$ cat src/rtl/pp_axi_m_arb.sv
// Two-requester arbiter onto a single AXI3 master (video fetch = 0, renderer = 1).
// Define PP_ARB_RR_EN for round-robin arbitration; the default build uses fixed priority.
module pp_axi_m_arb #(
    parameter int P_AW  = 32,
    parameter int P_DW  = 64,
    parameter int P_IDW = 4
) (
    input  logic                  clk_core,
    input  logic                  rst_x,
    // requester side
    input  logic [1:0]            i_req,
    input  logic [1:0]            i_wr,
    input  logic [2*P_AW-1:0]     i_adrs,
    input  logic [7:0]            i_len,
    input  logic [2*P_DW-1:0]     i_wdata,
    input  logic [2*P_DW/8-1:0]   i_wstrb,
    output logic [1:0]            o_ack,
    output logic [1:0]            o_wnext,
    output logic [1:0]            o_rvalid,
    output logic [P_DW-1:0]       o_rdata,
    output logic                  o_rlast,
    output logic                  o_busy,
    // AXI3 write address
    output logic [P_IDW-1:0]      o_awid_m,
    output logic [P_AW-1:0]       o_awaddr_m,
    output logic [3:0]            o_awlen_m,
    output logic [2:0]            o_awsize_m,
    output logic [1:0]            o_awburst_m,
    output logic [1:0]            o_awlock_m,
    output logic [3:0]            o_awcache_m,
    output logic [2:0]            o_awprot_m,
    output logic                  o_awuser_m,
    output logic                  o_awvalid_m,
    input  logic                  i_awready_m,
    // AXI3 write data
    output logic [P_IDW-1:0]      o_wid_m,
    output logic [P_DW-1:0]       o_wdata_m,
    output logic [P_DW/8-1:0]     o_wstrb_m,
    output logic                  o_wlast_m,
    output logic                  o_wvalid_m,
    input  logic                  i_wready_m,
    // AXI3 write response
    input  logic [P_IDW-1:0]      i_bid_m,
    input  logic [1:0]            i_bresp_m,
    input  logic                  i_bvalid_m,
    output logic                  o_bready_m,
    // AXI3 read address
    output logic [P_IDW-1:0]      o_arid_m,
    output logic [P_AW-1:0]       o_araddr_m,
    output logic [3:0]            o_arlen_m,
    output logic [2:0]            o_arsize_m,
    output logic [1:0]            o_arburst_m,
    output logic [1:0]            o_arlock_m,
    output logic [3:0]            o_arcache_m,
    output logic [2:0]            o_arprot_m,
    output logic                  o_aruser_m,
    output logic                  o_arvalid_m,
    input  logic                  i_arready_m,
    // AXI3 read data
    input  logic [P_IDW-1:0]      i_rid_m,
    input  logic [P_DW-1:0]       i_rdata_m,
    input  logic [1:0]            i_rresp_m,
    input  logic                  i_rlast_m,
    input  logic                  i_rvalid_m,
    output logic                  o_rready_m
);

    typedef enum logic [2:0] {
        ST_IDLE,
        ST_RADR,
        ST_RDAT,
        ST_WADR,
        ST_WDAT,
        ST_WRSP
    } state_t;

    state_t            state, state_nx;
    logic              r_idx;
    logic [P_AW-1:0]   r_adrs;
    logic [3:0]        r_len;
    logic [3:0]        r_cnt;
    logic              win;
    logic              ack, wnext, rbeat;
    logic              unused_resp;

    // Response codes and IDs are not acted upon.
    assign unused_resp = ^{i_bid_m, i_bresp_m, i_rid_m, i_rresp_m};

`ifdef PP_ARB_RR_EN
    logic r_last;

    always_comb begin
        if (i_req == 2'b11) win = ~r_last;
        else                win = i_req[1];
    end

    always_ff @(posedge clk_core or negedge rst_x) begin
        if (!rst_x)                          r_last <= 1'b0;
        else if (state == ST_IDLE && |i_req) r_last <= win;
    end
`else
    assign win = ~i_req[0];
`endif

    always_ff @(posedge clk_core or negedge rst_x) begin
        if (!rst_x) begin
            state  <= ST_IDLE;
            r_idx  <= 1'b0;
            r_adrs <= '0;
            r_len  <= '0;
            r_cnt  <= '0;
        end else begin
            state <= state_nx;
            if (state == ST_IDLE && |i_req) begin
                r_idx  <= win;
                r_adrs <= win ? i_adrs[2*P_AW-1:P_AW] : i_adrs[P_AW-1:0];
                r_len  <= win ? i_len[7:4] : i_len[3:0];
            end
            if (state == ST_WADR && i_awready_m) r_cnt <= '0;
            else if (wnext)                      r_cnt <= r_cnt + 4'd1;
        end
    end

    always_comb begin
        state_nx = state;
        case (state)
            ST_IDLE: if (|i_req)      state_nx = i_wr[win] ? ST_WADR : ST_RADR;
            ST_RADR: if (i_arready_m) state_nx = ST_RDAT;
            ST_RDAT: if (i_rvalid_m && i_rlast_m) state_nx = ST_IDLE;
            ST_WADR: if (i_awready_m) state_nx = ST_WDAT;
            ST_WDAT: if (i_wready_m && r_cnt == r_len) state_nx = ST_WRSP;
            ST_WRSP: if (i_bvalid_m)  state_nx = ST_IDLE;
            default:                  state_nx = ST_IDLE;
        endcase
    end

    assign o_busy      = (state != ST_IDLE);
    assign o_arvalid_m = (state == ST_RADR);
    assign o_rready_m  = (state == ST_RDAT);
    assign o_awvalid_m = (state == ST_WADR);
    assign o_wvalid_m  = (state == ST_WDAT);
    assign o_bready_m  = (state == ST_WRSP);

    assign ack   = (o_arvalid_m && i_arready_m) || (o_awvalid_m && i_awready_m);
    assign wnext = o_wvalid_m && i_wready_m;
    assign rbeat = o_rready_m && i_rvalid_m;

    assign o_ack    = ack   ? (r_idx ? 2'b10 : 2'b01) : 2'b00;
    assign o_wnext  = wnext ? (r_idx ? 2'b10 : 2'b01) : 2'b00;
    assign o_rvalid = rbeat ? (r_idx ? 2'b10 : 2'b01) : 2'b00;
    assign o_rdata  = i_rdata_m;
    assign o_rlast  = rbeat && i_rlast_m;

    assign o_awid_m    = P_IDW'(r_idx);
    assign o_awaddr_m  = r_adrs;
    assign o_awlen_m   = r_len;
    assign o_awsize_m  = 3'($clog2(P_DW/8));
    assign o_awburst_m = 2'b01;
    assign o_awlock_m  = '0;
    assign o_awcache_m = '0;
    assign o_awprot_m  = '0;
    assign o_awuser_m  = 1'b0;

    assign o_wid_m     = P_IDW'(r_idx);
    assign o_wdata_m   = r_idx ? i_wdata[2*P_DW-1:P_DW] : i_wdata[P_DW-1:0];
    assign o_wstrb_m   = r_idx ? i_wstrb[2*P_DW/8-1:P_DW/8] : i_wstrb[P_DW/8-1:0];
    assign o_wlast_m   = o_wvalid_m && (r_cnt == r_len);

    assign o_arid_m    = P_IDW'(r_idx);
    assign o_araddr_m  = r_adrs;
    assign o_arlen_m   = r_len;
    assign o_arsize_m  = 3'($clog2(P_DW/8));
    assign o_arburst_m = 2'b01;
    assign o_arlock_m  = '0;
    assign o_arcache_m = '0;
    assign o_arprot_m  = '0;
    assign o_aruser_m  = 1'b0;

endmodule

$ cat config.mk
export PLATFORM = ihp-sg13g2
export DESIGN_NAME = pp_axi_m_arb
export DESIGN_NICKNAME = d
export VERILOG_FILES = /design/src/rtl/pp_axi_m_arb.sv
export SDC_FILE = /design/constraint.sdc
export NUM_CORES = 1
export LEC_CHECK = 0
export BUFFER_PORTS_ARGS = -buffer_cell sg13g2_buf_1
export CAP_MARGIN = 10
export CORE_ASPECT_RATIO = 1.75
export CORE_MARGIN = 25
export CORE_UTILIZATION = 30
export DETAILED_ROUTE_END_ITERATION = 16
export PLACE_DENSITY = 0.75
export RECOVER_POWER = 100
export SETUP_SLACK_MARGIN = 0.4
export SLEW_MARGIN = 15
export SYNTH_ARGS = -nofsm -noshare
export SYNTH_HDL_FRONTEND = slang
export SYNTH_SLANG_ARGS = --single-unit
export TNS_END_PERCENT = 30
$ cat constraint.sdc
create_clock -name clk_core -period 0.97 [get_ports clk_core]
set_input_delay 0.2425 -clock clk_core [delete_from_list [all_inputs] [get_ports clk_core]]
set_output_delay 0.2425 -clock clk_core [all_outputs]
set_load 0.02 [all_outputs]
==> flow_summary.yaml, run 1 <==
cells_and_area:
  fin_area_sq_um: 12200
  regArea_sq_um: 2170
  fillers: 1174
  n_antenna_cell: 0
  nets: 1180
  layout.cells.non_filler: 881
  drive_above_1_share_pct: 33.0
  area_growth_pct: 75.2
  multi_input_area_sq_um: 3390
sta:
  slew_headroom_pct: 91.3
  fin_crit_sh_pct: 123
  final.setup.worst_slack_ns: -0.227
  fmax_mhz: 835
  setup_viol: 95
  hold_viol: 0
  fin_crit_ns: 1.20
  skew_ns: 0.00360
  drv_slew: 0
  rsz0062_at_grt: "yes"
  finalSetupTns_ns: -15.77
  tightest_slew_ns: 0.217
  drv_fanout: 0
critical_path:
  critical-path-top-delay-family: "buffers and inverters"
  worst-path-buf-inv: 7
  end_kind: "flip-flop"
  cp-start-kind: "flip-flop"
  max_stage_delay_ns: 0.19
  crit_fanout: 2
  cp.arrival_ns: 1.25
  cp_slowest_cell: "dfrbpq_2"
  crit_type: "flip-flop to flip-flop"
  crit_top_cell: "buf_1"
  worst_ep_required_time_ns: 1.02
  cp_cell_sequence: "xnor2_1 > nand4_1 > buf_1 > buf_1 > buf_1 > buf_1 > buf_1 > buf_1 > buf_1 > nor2_1 > or2_1"
floorplanning:
  num_rows: 52
  die_area_sq_um: 41500
  tap-cell-count: 0
  die_h_um: 251
  die_x_um: 165
  pin_count: 568
  initial_utilization_pct: 30.9
  core_area_sq_um: 22500
clock_network:
  cts.clk_slew.worst_paths_ns: 0.03
  cts_buffers: 9
  cts_buffer_depth: 2
  htreeDepth: 3
  cts-root-buf: "buf_8"
  insertion_delay_ns: 0.17
  cts-hold-fix-buffers: 0
  cts.sinks: 44
  cts_tree: "done"
yosys:
  post_synth_num_cell_types: 32
  ys_seq_area_share_pct: 31.0
  yosysTopAreaCell: "dfrbpq_1"
  synth_commonest_cells: "buf_1, mux2_1, dfrbpq_1"
  yosys.area.top_type_share_pct: 31.0
  postSynthAreaPerCell_sq_um: 13.9
  synthCells: 501
  ys.flop_type: "dfrbpq_1"
  synth_most_common_cell: "buf_1"
  synth_seq_cells: 44
  syn-cell-area_sq_um: 6940
  yosys-top-cells-area: "dfrbpq_1, mux2_1, buf_1"
  yosysWarningCount: 1
placed_design:
  place_area_sq_um: 9630
  gp_congestion: 0.697
  portBuffers: 388
  hpwl_um: 29500
  numPlacedInstances: 847
routing:
  drc_errors: 0
  wire_per_inst_um: 42.1
  drt_iter0_drc: 365
  vias_per_cell: 5.48
  first_pass_iters: 4
  antenna_left: 0
  vias: 4827
  drt-total-wl_um: 37100
status:
  status: "finished, violations left"
  failed_checks: "negative setup slack"
grt:
  grtUsageTotal_pct: 11.2
  antenna_found_initial: 0
  grt_max_degree: 9
  grt_overflow: 0
  first_global_vias: 4953
  grt_pass1_wl_um: 47700
min_path:
  hp-class: "input pin to flip-flop"
power:
  vdd_drop_max_mv: 20.1
  p_leak_nw: 788
  power.density_nw_per_um2: 1380
run:
  max_cap_viol_count: 0
## kinds of logic (layout without fill, tap and decap cells)
| group | Yosys count | after routing | synth area share, % |
|---|---|---|---|
| AOI/OAI and AO/OA | 83 | 83 | 11.0 |
| other | 2 | 39 | 0.209 |
| DFF | 44 | 44 | 31.0 |
| and+or+nand+nor | 115 | 115 | 14.6 |
| buffers and inverters | 177 | 520 | 22.7 |
| muxes | 73 | 73 | 19.1 |
| xor gates and xnor gates | 7 | 7 | 1.46 |
## cell type report
cell class / instances / area share (%)
repair buffers: 500 / 49.6
clock inverters: 4 / 0.179
inverters: 4 / 0.224
clock buffers: 12 / 1.92
tie cells: 39 / 2.33
multi-input cells: 278 / 27.8
flip-flops and latches: 44 / 17.9
## worst min-delay path: cells and delay by family
family / cells / cell delay [ns]
AOI/OAI and AO/OA: 2 / 0.13
buffers and inverters: 1 / 0.05
## flip-flops by register name, summed over array words and instances (netlist names)
register,flops
o_araddr_m,32
o_arlen_m,4
r_cnt,4
state,3
r_idx,1
## metal layers
metal   track usage (%)  vias to the layer above  wire length (um)
Metal3             18.3                      264             17800
Metal1                -                     2279                 -
Metal2             24.3                     2278             16300
Metal4             3.24                        6              3000
Metal5                0                        -                 8
## timing repair
action                     4_1_cts  5_1_grt
hold endpoints to repair         0        0
setup buffers                   12        6
pin swaps                       13       18
gates resized for setup        382       27
setup endpoints to repair      235      205
## cell usage in the layout (no fill, tap or decap), drive strengths merged, types with 3 or more instances in the layout
cell type,synthesis,routed
tiehi,1,6
o21ai,39,39
and2,3,3
buf,173,512
nor2,12,12
or2,3,3
mux2,73,73
xnor2,6,6
or3,3,3
a21oi,41,41
inv,4,8
tielo,1,33
dfrbpq,44,44
nand2,40,40
nor2b,42,42
nor3,4,4
## worst paths after layout
path                                from             end  slack (ns)  cells past startpoint
max reg2reg                 o_arlen_m[0]        state[0]       -0.23                     11
min                            i_adrs[9]   o_araddr_m[9]        0.28                      3
min reg2reg                o_araddr_m[1]   o_araddr_m[1]        0.31                      2
max in group asynchronous          rst_x  o_araddr_m[23]        0.13                      3
min in group asynchronous          rst_x  o_araddr_m[29]        0.32                      1
max                         o_arlen_m[0]        state[0]       -0.23                     11
## where the power goes
group / total, W / switching, W / internal (W)
clock network: 0.00119 / 0.000464 / 0.000728
logic: 0.0113 / 0.00484 / 0.00647
registers: 0.00426 / 0.000615 / 0.00364
## through the flow
stage / power, W / utilization, % / worst slack (ns) / hold slack [ns]
finish: 0.0168 / 54.2 / -0.227 / 0.284
global route: 0.0175 / 54.2 / -0.325 / 0.281
CTS: 0.0171 / 55.6 / -0.233 / 0.274
detailed placement: 0.0114 / 42.9 / -0.0981 / 0.287
global placement: 0.0113 / 42.9 / -0.0884 / 0.283
floorplan: 0.0100 / - / 0.0809 / 0.296
Power figures use the tool's default switching activity.
==> inputs of run 2 (changes only) <==
CORE_ASPECT_RATIO = unset   (was 1.75)
==> run 2 against run 1 <==
Net effect:
- the flow still finishes with violations (negative setup slack)
- non-clock buffer count is 5 lower
- global-route usage is 0.43 points lower
- combinational power hardly changed
- sequential share of layout area is 0.28 points lower
- critical endpoint is now o_wdata_m[47]
==> flow_summary.yaml, run 2 (synthesis gave the netlist of run 1 again) <==
placed_design:
  place_area_sq_um: 9750
  gp_congestion: 0.614
  hpwl_um: 27700
  portBuffers: 388
power:
  vdd_drop_max_mv: 24.6
  p_comb_share_pct: 67.5
  p_leak_nw: 772
  seqPwrFrac_pct: 25.3
  p_int_w: 0.0109
  p_switching_w: 0.00574
  power.density_nw_per_um2: 1350
  p_total_w: 0.0167
  swShare_pct: 34.5
  p_clk_share_pct: 7.2
clock_network:
  cts_tree: "done"
  cts-root-buf: "buf_8"
  htreeDepth: 3
  cts_buffers: 9
  cts.sinks: 44
  insertion_delay_ns: 0.17
  cts_buffer_depth: 2
  cts.clk_slew.worst_paths_ns: 0.03
run:
  max_cap_viol_count: 0
min_path:
  hp-class: "input pin to flip-flop"
  hold_depth: 3
  hp-start: "i_adrs[15]"
  holdPathEnd: "o_araddr_m[15]"
routing:
  wire_per_inst_um: 40.4
  drc_errors: 0
  antenna_left: 0
  vias_per_cell: 5.40
  vias: 4727
  first_pass_iters: 4
  drt-total-wl_um: 35400
  drt_iter0_drc: 262
cells_and_area:
  area_growth_pct: 78.3
  final_common_cell: "buf_1"
  final_cell_mix: "buf_1, buf_8, mux2_2, a21oi_1, o21ai_1"
  fillers: 1180
  fin_area_sq_um: 12400
  n_antenna_cell: 0
  largest_register_ffs: 32
  nets: 1175
  drive_above_1_share_pct: 34.2
  utilization_pct: 55.4
critical_path:
  cp_cell_sequence: "buf_8 > buf_16 > buf_16 > mux2_2 > buf_8"
  cp.arrival_ns: 0.92
  crit_fanout: 8
  rr_endpoint: "r_cnt[3]"
  rrSetupSlack_ns: -0.07
  cp-start-kind: "flip-flop"
  crit_type: "flip-flop to output port"
  end_kind: "output port"
  max_stage_delay_ns: 0.21
  cp_slowest_cell: "dfrbpq_2"
  reg2reg_depth: 9
  r2r_start: "state[1]"
  worst_ep_required_time_ns: 0.73
floorplanning:
  die_area_sq_um: 40900
  die_x_um: 202
  pin_count: 568
  num_rows: 39
  tap-cell-count: 0
  initial_utilization_pct: 31.1
  core_area_sq_um: 22400
  die_h_um: 202
sta:
  hold_viol: 0
  tightest_slew_ns: 0.229
  fmax_mhz: 861
  fin_crit_sh_pct: 120
  drv_slew: 0
  skew_ns: 0.00222
  rsz0062_at_grt: "yes"
  fin_crit_ns: 1.16
  drv_fanout: 0
  setup_viol: 101
  slew_headroom_pct: 90.9
  final.setup.worst_slack_ns: -0.192
status:
  status: "finished, violations left"
  failed_checks: "negative setup slack"
grt:
  grt_pass1_wl_um: 46600
  antenna_found_initial: 0
  grt_max_degree: 9
  first_global_vias: 4768
  grt_overflow: 0
  grtUsageTotal_pct: 10.8
[run 2: worst max-delay path: cells and delay by family, from the launching register on]
kind	cells	cell delay [ns]
buf+inv	4	0.34
flops	1	0.21
mux	1	0.19
[run 2: how the worst max path moves through the flow]
stage,start,to,slack (ns)
after CTS,r_idx,o_wdata_m[59],-0.21
after floorplan,o_arlen_m[0],o_wlast_m,0.08
after global routing,r_idx,o_wdata_m[47],-0.26
after detailed placement,r_idx,o_wdata_m[11],-0.29
final,r_idx,o_wdata_m[47],-0.19
after global placement,i_req[0],o_araddr_m[9],-0.11
[run 2: layer usage]
| layer | routed length (um) | global-route usage, % | vias to the layer above |
|---|---|---|---|
| Metal1 | - | - | 2270 |
| Metal2 | 19500 | 27.9 | 2276 |
| Metal3 | 14400 | 15.7 | 179 |
| Metal4 | 1450 | 0.953 | 2 |
| Metal5 | 74 | 0.0924 | - |
[run 2: repair_timing]
item	4_1_cts	5_1_grt
pin swaps	9	17
gates resized for setup	366	43
setup buffers	11	7
hold buffers	0	0
endpoints found under the setup margin	220	213
[run 2: final cells by class]
type / count / area (sq um) / share of cell area, %
clock buffer: 12 / 234 / 1.89
clock inverter: 4 / 21.8 / 0.176
inverter: 4 / 29.0 / 0.235
multi-input combinational: 278 / 3390 / 27.4
sequential: 44 / 2180 / 17.6
tie: 39 / 283 / 2.29
timing repair buffer: 495 / 6240 / 50.4
[run 2: metrics by stage]
| stage | TNS (ns) | hold slack (ns) | setup slack, ns | instances |
|---|---|---|---|---|
| global route | -20.83 | 0.269 | -0.255 | 876 |
| detailed placement | -7.84 | 0.290 | -0.289 | 842 |
| finish | -13.52 | 0.284 | -0.192 | 876 |
| CTS | -14.89 | 0.269 | -0.214 | 869 |
| floorplan | 0 | 0.296 | 0.0809 | 538 |
| global placement | -4.58 | 0.286 | -0.107 | 840 |
[run 2: power groups by stage]
stage	Clock [W]	Sequential (W)	Combinational, W
after floorplan	0	0.00435	0.00569
after global placement	0	0.00411	0.00736
after detailed placement	0	0.00411	0.00745
after CTS	0.00123	0.00446	0.0114
after global routing	0.00130	0.00432	0.0118
final	0.00120	0.00422	0.0112
==> inputs of run 3 (changes only) <==
REMOVE_ABC_BUFFERS = 1   (was unset)
==> run 3 against run 2 <==
Net effect:
- the run still ends with negative setup slack unresolved
- sequential power is essentially flat
- routed wire length grew 17%
- clock skew grew 0.00093 ns
- non-clock buffer count shrank 2
- cell area shrank 4.9%
- critical endpoint is now o_wdata_m[13]
- via count grew 3.3%
- combinational power is essentially flat
- worst setup slack lost 0.044 ns
- critical path type unchanged
- largest power group unchanged
- worst hold slack gained 0.0047 ns
- largest cell class unchanged
- critical path depth is the same
- final cell count shrank 0.57%
==> flow_summary.yaml, run 3 (synthesis gave the netlist of run 1 again) <==
routing:
  drt-total-wl_um: 41300
  drc_errors: 0
  antenna_left: 0
  first_pass_iters: 4
  vias_per_cell: 5.61
  drt_iter0_drc: 328
  vias: 4883
  wire_per_inst_um: 47.4
critical_path:
  crit_type: "flip-flop to output port"
  critical-path-top-delay-family: "buffers and inverters"
  cp-startpoint: "r_idx"
  critPathCapture: "o_wdata_m[13]"
  crit_top_cell: "buf_8"
  reg2reg_depth: 7
  worstSetupPathDepth: 5
  cp.arrival_ns: 0.96
  end_kind: "output port"
  cp_slowest_cell: "dfrbpq_2"
  max_stage_delay_ns: 0.23
  worst-path-buf-inv: 4
  worst_ep_required_time_ns: 0.73
  crit_fanout: 6
  cp_cell_sequence: "buf_8 > buf_2 > buf_1 > mux2_1 > buf_8"
  r2r_start: "state[1]"
  rrSetupSlack_ns: -0.04
  cp-start-kind: "flip-flop"
  rr_endpoint: "o_araddr_m[22]"
grt:
  grt_max_degree: 9
  grtUsageTotal_pct: 12.2
  top_usage_layer: "Metal2"
  grt_overflow: 0
  use_metal4_pct: 0.296
  metal3_usage_pct: 21.6
  first_global_vias: 4784
  grt_pass1_wl_um: 50900
  use_metal2_pct: 24.2
  antenna_found_initial: 0
floorplanning:
  tap-cell-count: 0
  die_x_um: 202
  die_h_um: 202
  core_area_sq_um: 22400
  die_area_sq_um: 40900
  initial_utilization_pct: 31.1
  num_rows: 39
  pin_count: 568
clock_network:
  cts_buffers: 9
  cts.sinks: 44
  insertion_delay_ns: 0.17
  cts.clk_slew.worst_paths_ns: 0.03
  cts_buffer_depth: 2
  cts_tree: "done"
  cts-root-buf: "buf_8"
  htreeDepth: 3
sta:
  fmax_mhz: 829
  hold_viol: 0
  final.setup.worst_slack_ns: -0.236
  slew_headroom_pct: 89.7
  setup_viol: 93
  fin_crit_ns: 1.21
  drv_slew: 0
  fin_crit_sh_pct: 124
  skew_ns: 0.00315
  tightest_slew_ns: 0.259
  drv_fanout: 0
  rsz0062_at_grt: "yes"
min_path:
  hp-class: "input pin to flip-flop"
  hp-start: "i_adrs[25]"
status:
  failed_checks: "negative setup slack"
  status: "finished, violations left"
cells_and_area:
  fillers: 1208
  largest_register_ffs: 32
  n_antenna_cell: 0
  final_cell_mix: "buf_1, buf_8, mux2_1, buf_2, a21oi_1"
  final_common_cell: "buf_1"
  drive_above_1_share_pct: 26.6
  utilization_pct: 52.7
  nets: 1173
  area_growth_pct: 69.6
placed_design:
  portBuffers: 388
  hpwl_um: 32100
  gp_congestion: 0.740
  place_ws_ns: -0.305
power:
  power.density_nw_per_um2: 1380
  p_leak_nw: 792
  p_total_w: 0.0162
  vdd_drop_max_mv: 24.7
run:
  max_cap_viol_count: 0
run 3: cell count changes in the layout (fill, tap and decap cells not counted), moves of 2 or more:
cell	delta
dfrbpq_2	-5
buf_1	-2
nand2_2	+2
nand2_1	-2
buf_8	-31
buf_2	+30
buf_4	-2
dfrbpq_1	+5
mux2_1	+63
mux2_2	-63
run 3: worst min path at each step:
stage | end | slack [ns] | cells past startpoint
finish | o_araddr_m[25] | 0.29 | 3
global route | o_araddr_m[25] | 0.27 | 3
CTS | o_araddr_m[0] | 0.27 | 3
detailed placement | o_araddr_m[26] | 0.29 | 2
global placement | o_araddr_m[12] | 0.29 | 2
floorplan | r_cnt[3] | 0.30 | 2
run 3: stage by stage:
stage                     hold slack [ns]  cell area [sq um]  TNS [ns]  std cells
after CTS                           0.273              11900    -13.16        863
final                               0.288              11800    -14.82        871
after global routing                0.266              11800    -22.10        871
after detailed placement            0.290               9340     -8.07        834
after global placement              0.287               9320     -4.15        831
after floorplan                     0.297               5660    -98.84        365
run 3: cell type report:
cell class                      count  area [sq um]  share of cell area [%]
Multi-Input combinational cell    278          3300                    28.1
Sequential cell                    44          2170                    18.4
Tie cell                           39           283                    2.40
Clock buffer                        9           212                    1.80
Timing Repair Buffer              493          5760                    48.9
Clock inverter                      4          21.8                   0.185
Inverter                            4          29.0                   0.246
run 3: repair_timing:
| item | in CTS | in global routing |
|---|---|---|
| resized for setup | 361 | 70 |
| endpoints found under the setup margin | 229 | 218 |
| pin swaps | 11 | 27 |
| setup buffers | 16 | 8 |
| hold buffers | 0 | 0 |
| cloned | 0 | 0 |
run 3: worst register-to-register path: cells and delay by family (launching register included):
| family | cells | stage delay [ns] |
|---|---|---|
| AO/OA/AOI/OAI | 1 | 0.10 |
| buffers and inverters | 4 | 0.37 |
| flip-flops | 1 | 0.21 |
| AND/OR/NAND/NOR | 2 | 0.19 |
run 3: where the power goes:
| part | switching, W | internal, W |
|---|---|---|
| Combinational | 0.00481 | 0.00605 |
| Clock | 0.000458 | 0.000694 |
| Sequential | 0.000581 | 0.00363 |
run 3: per-layer routing:
metal	routed length [um]	vias up
Metal1	-	2255
Metal2	16700	2316
Metal3	20400	274
Metal4	2030	38
Metal5	2180	-
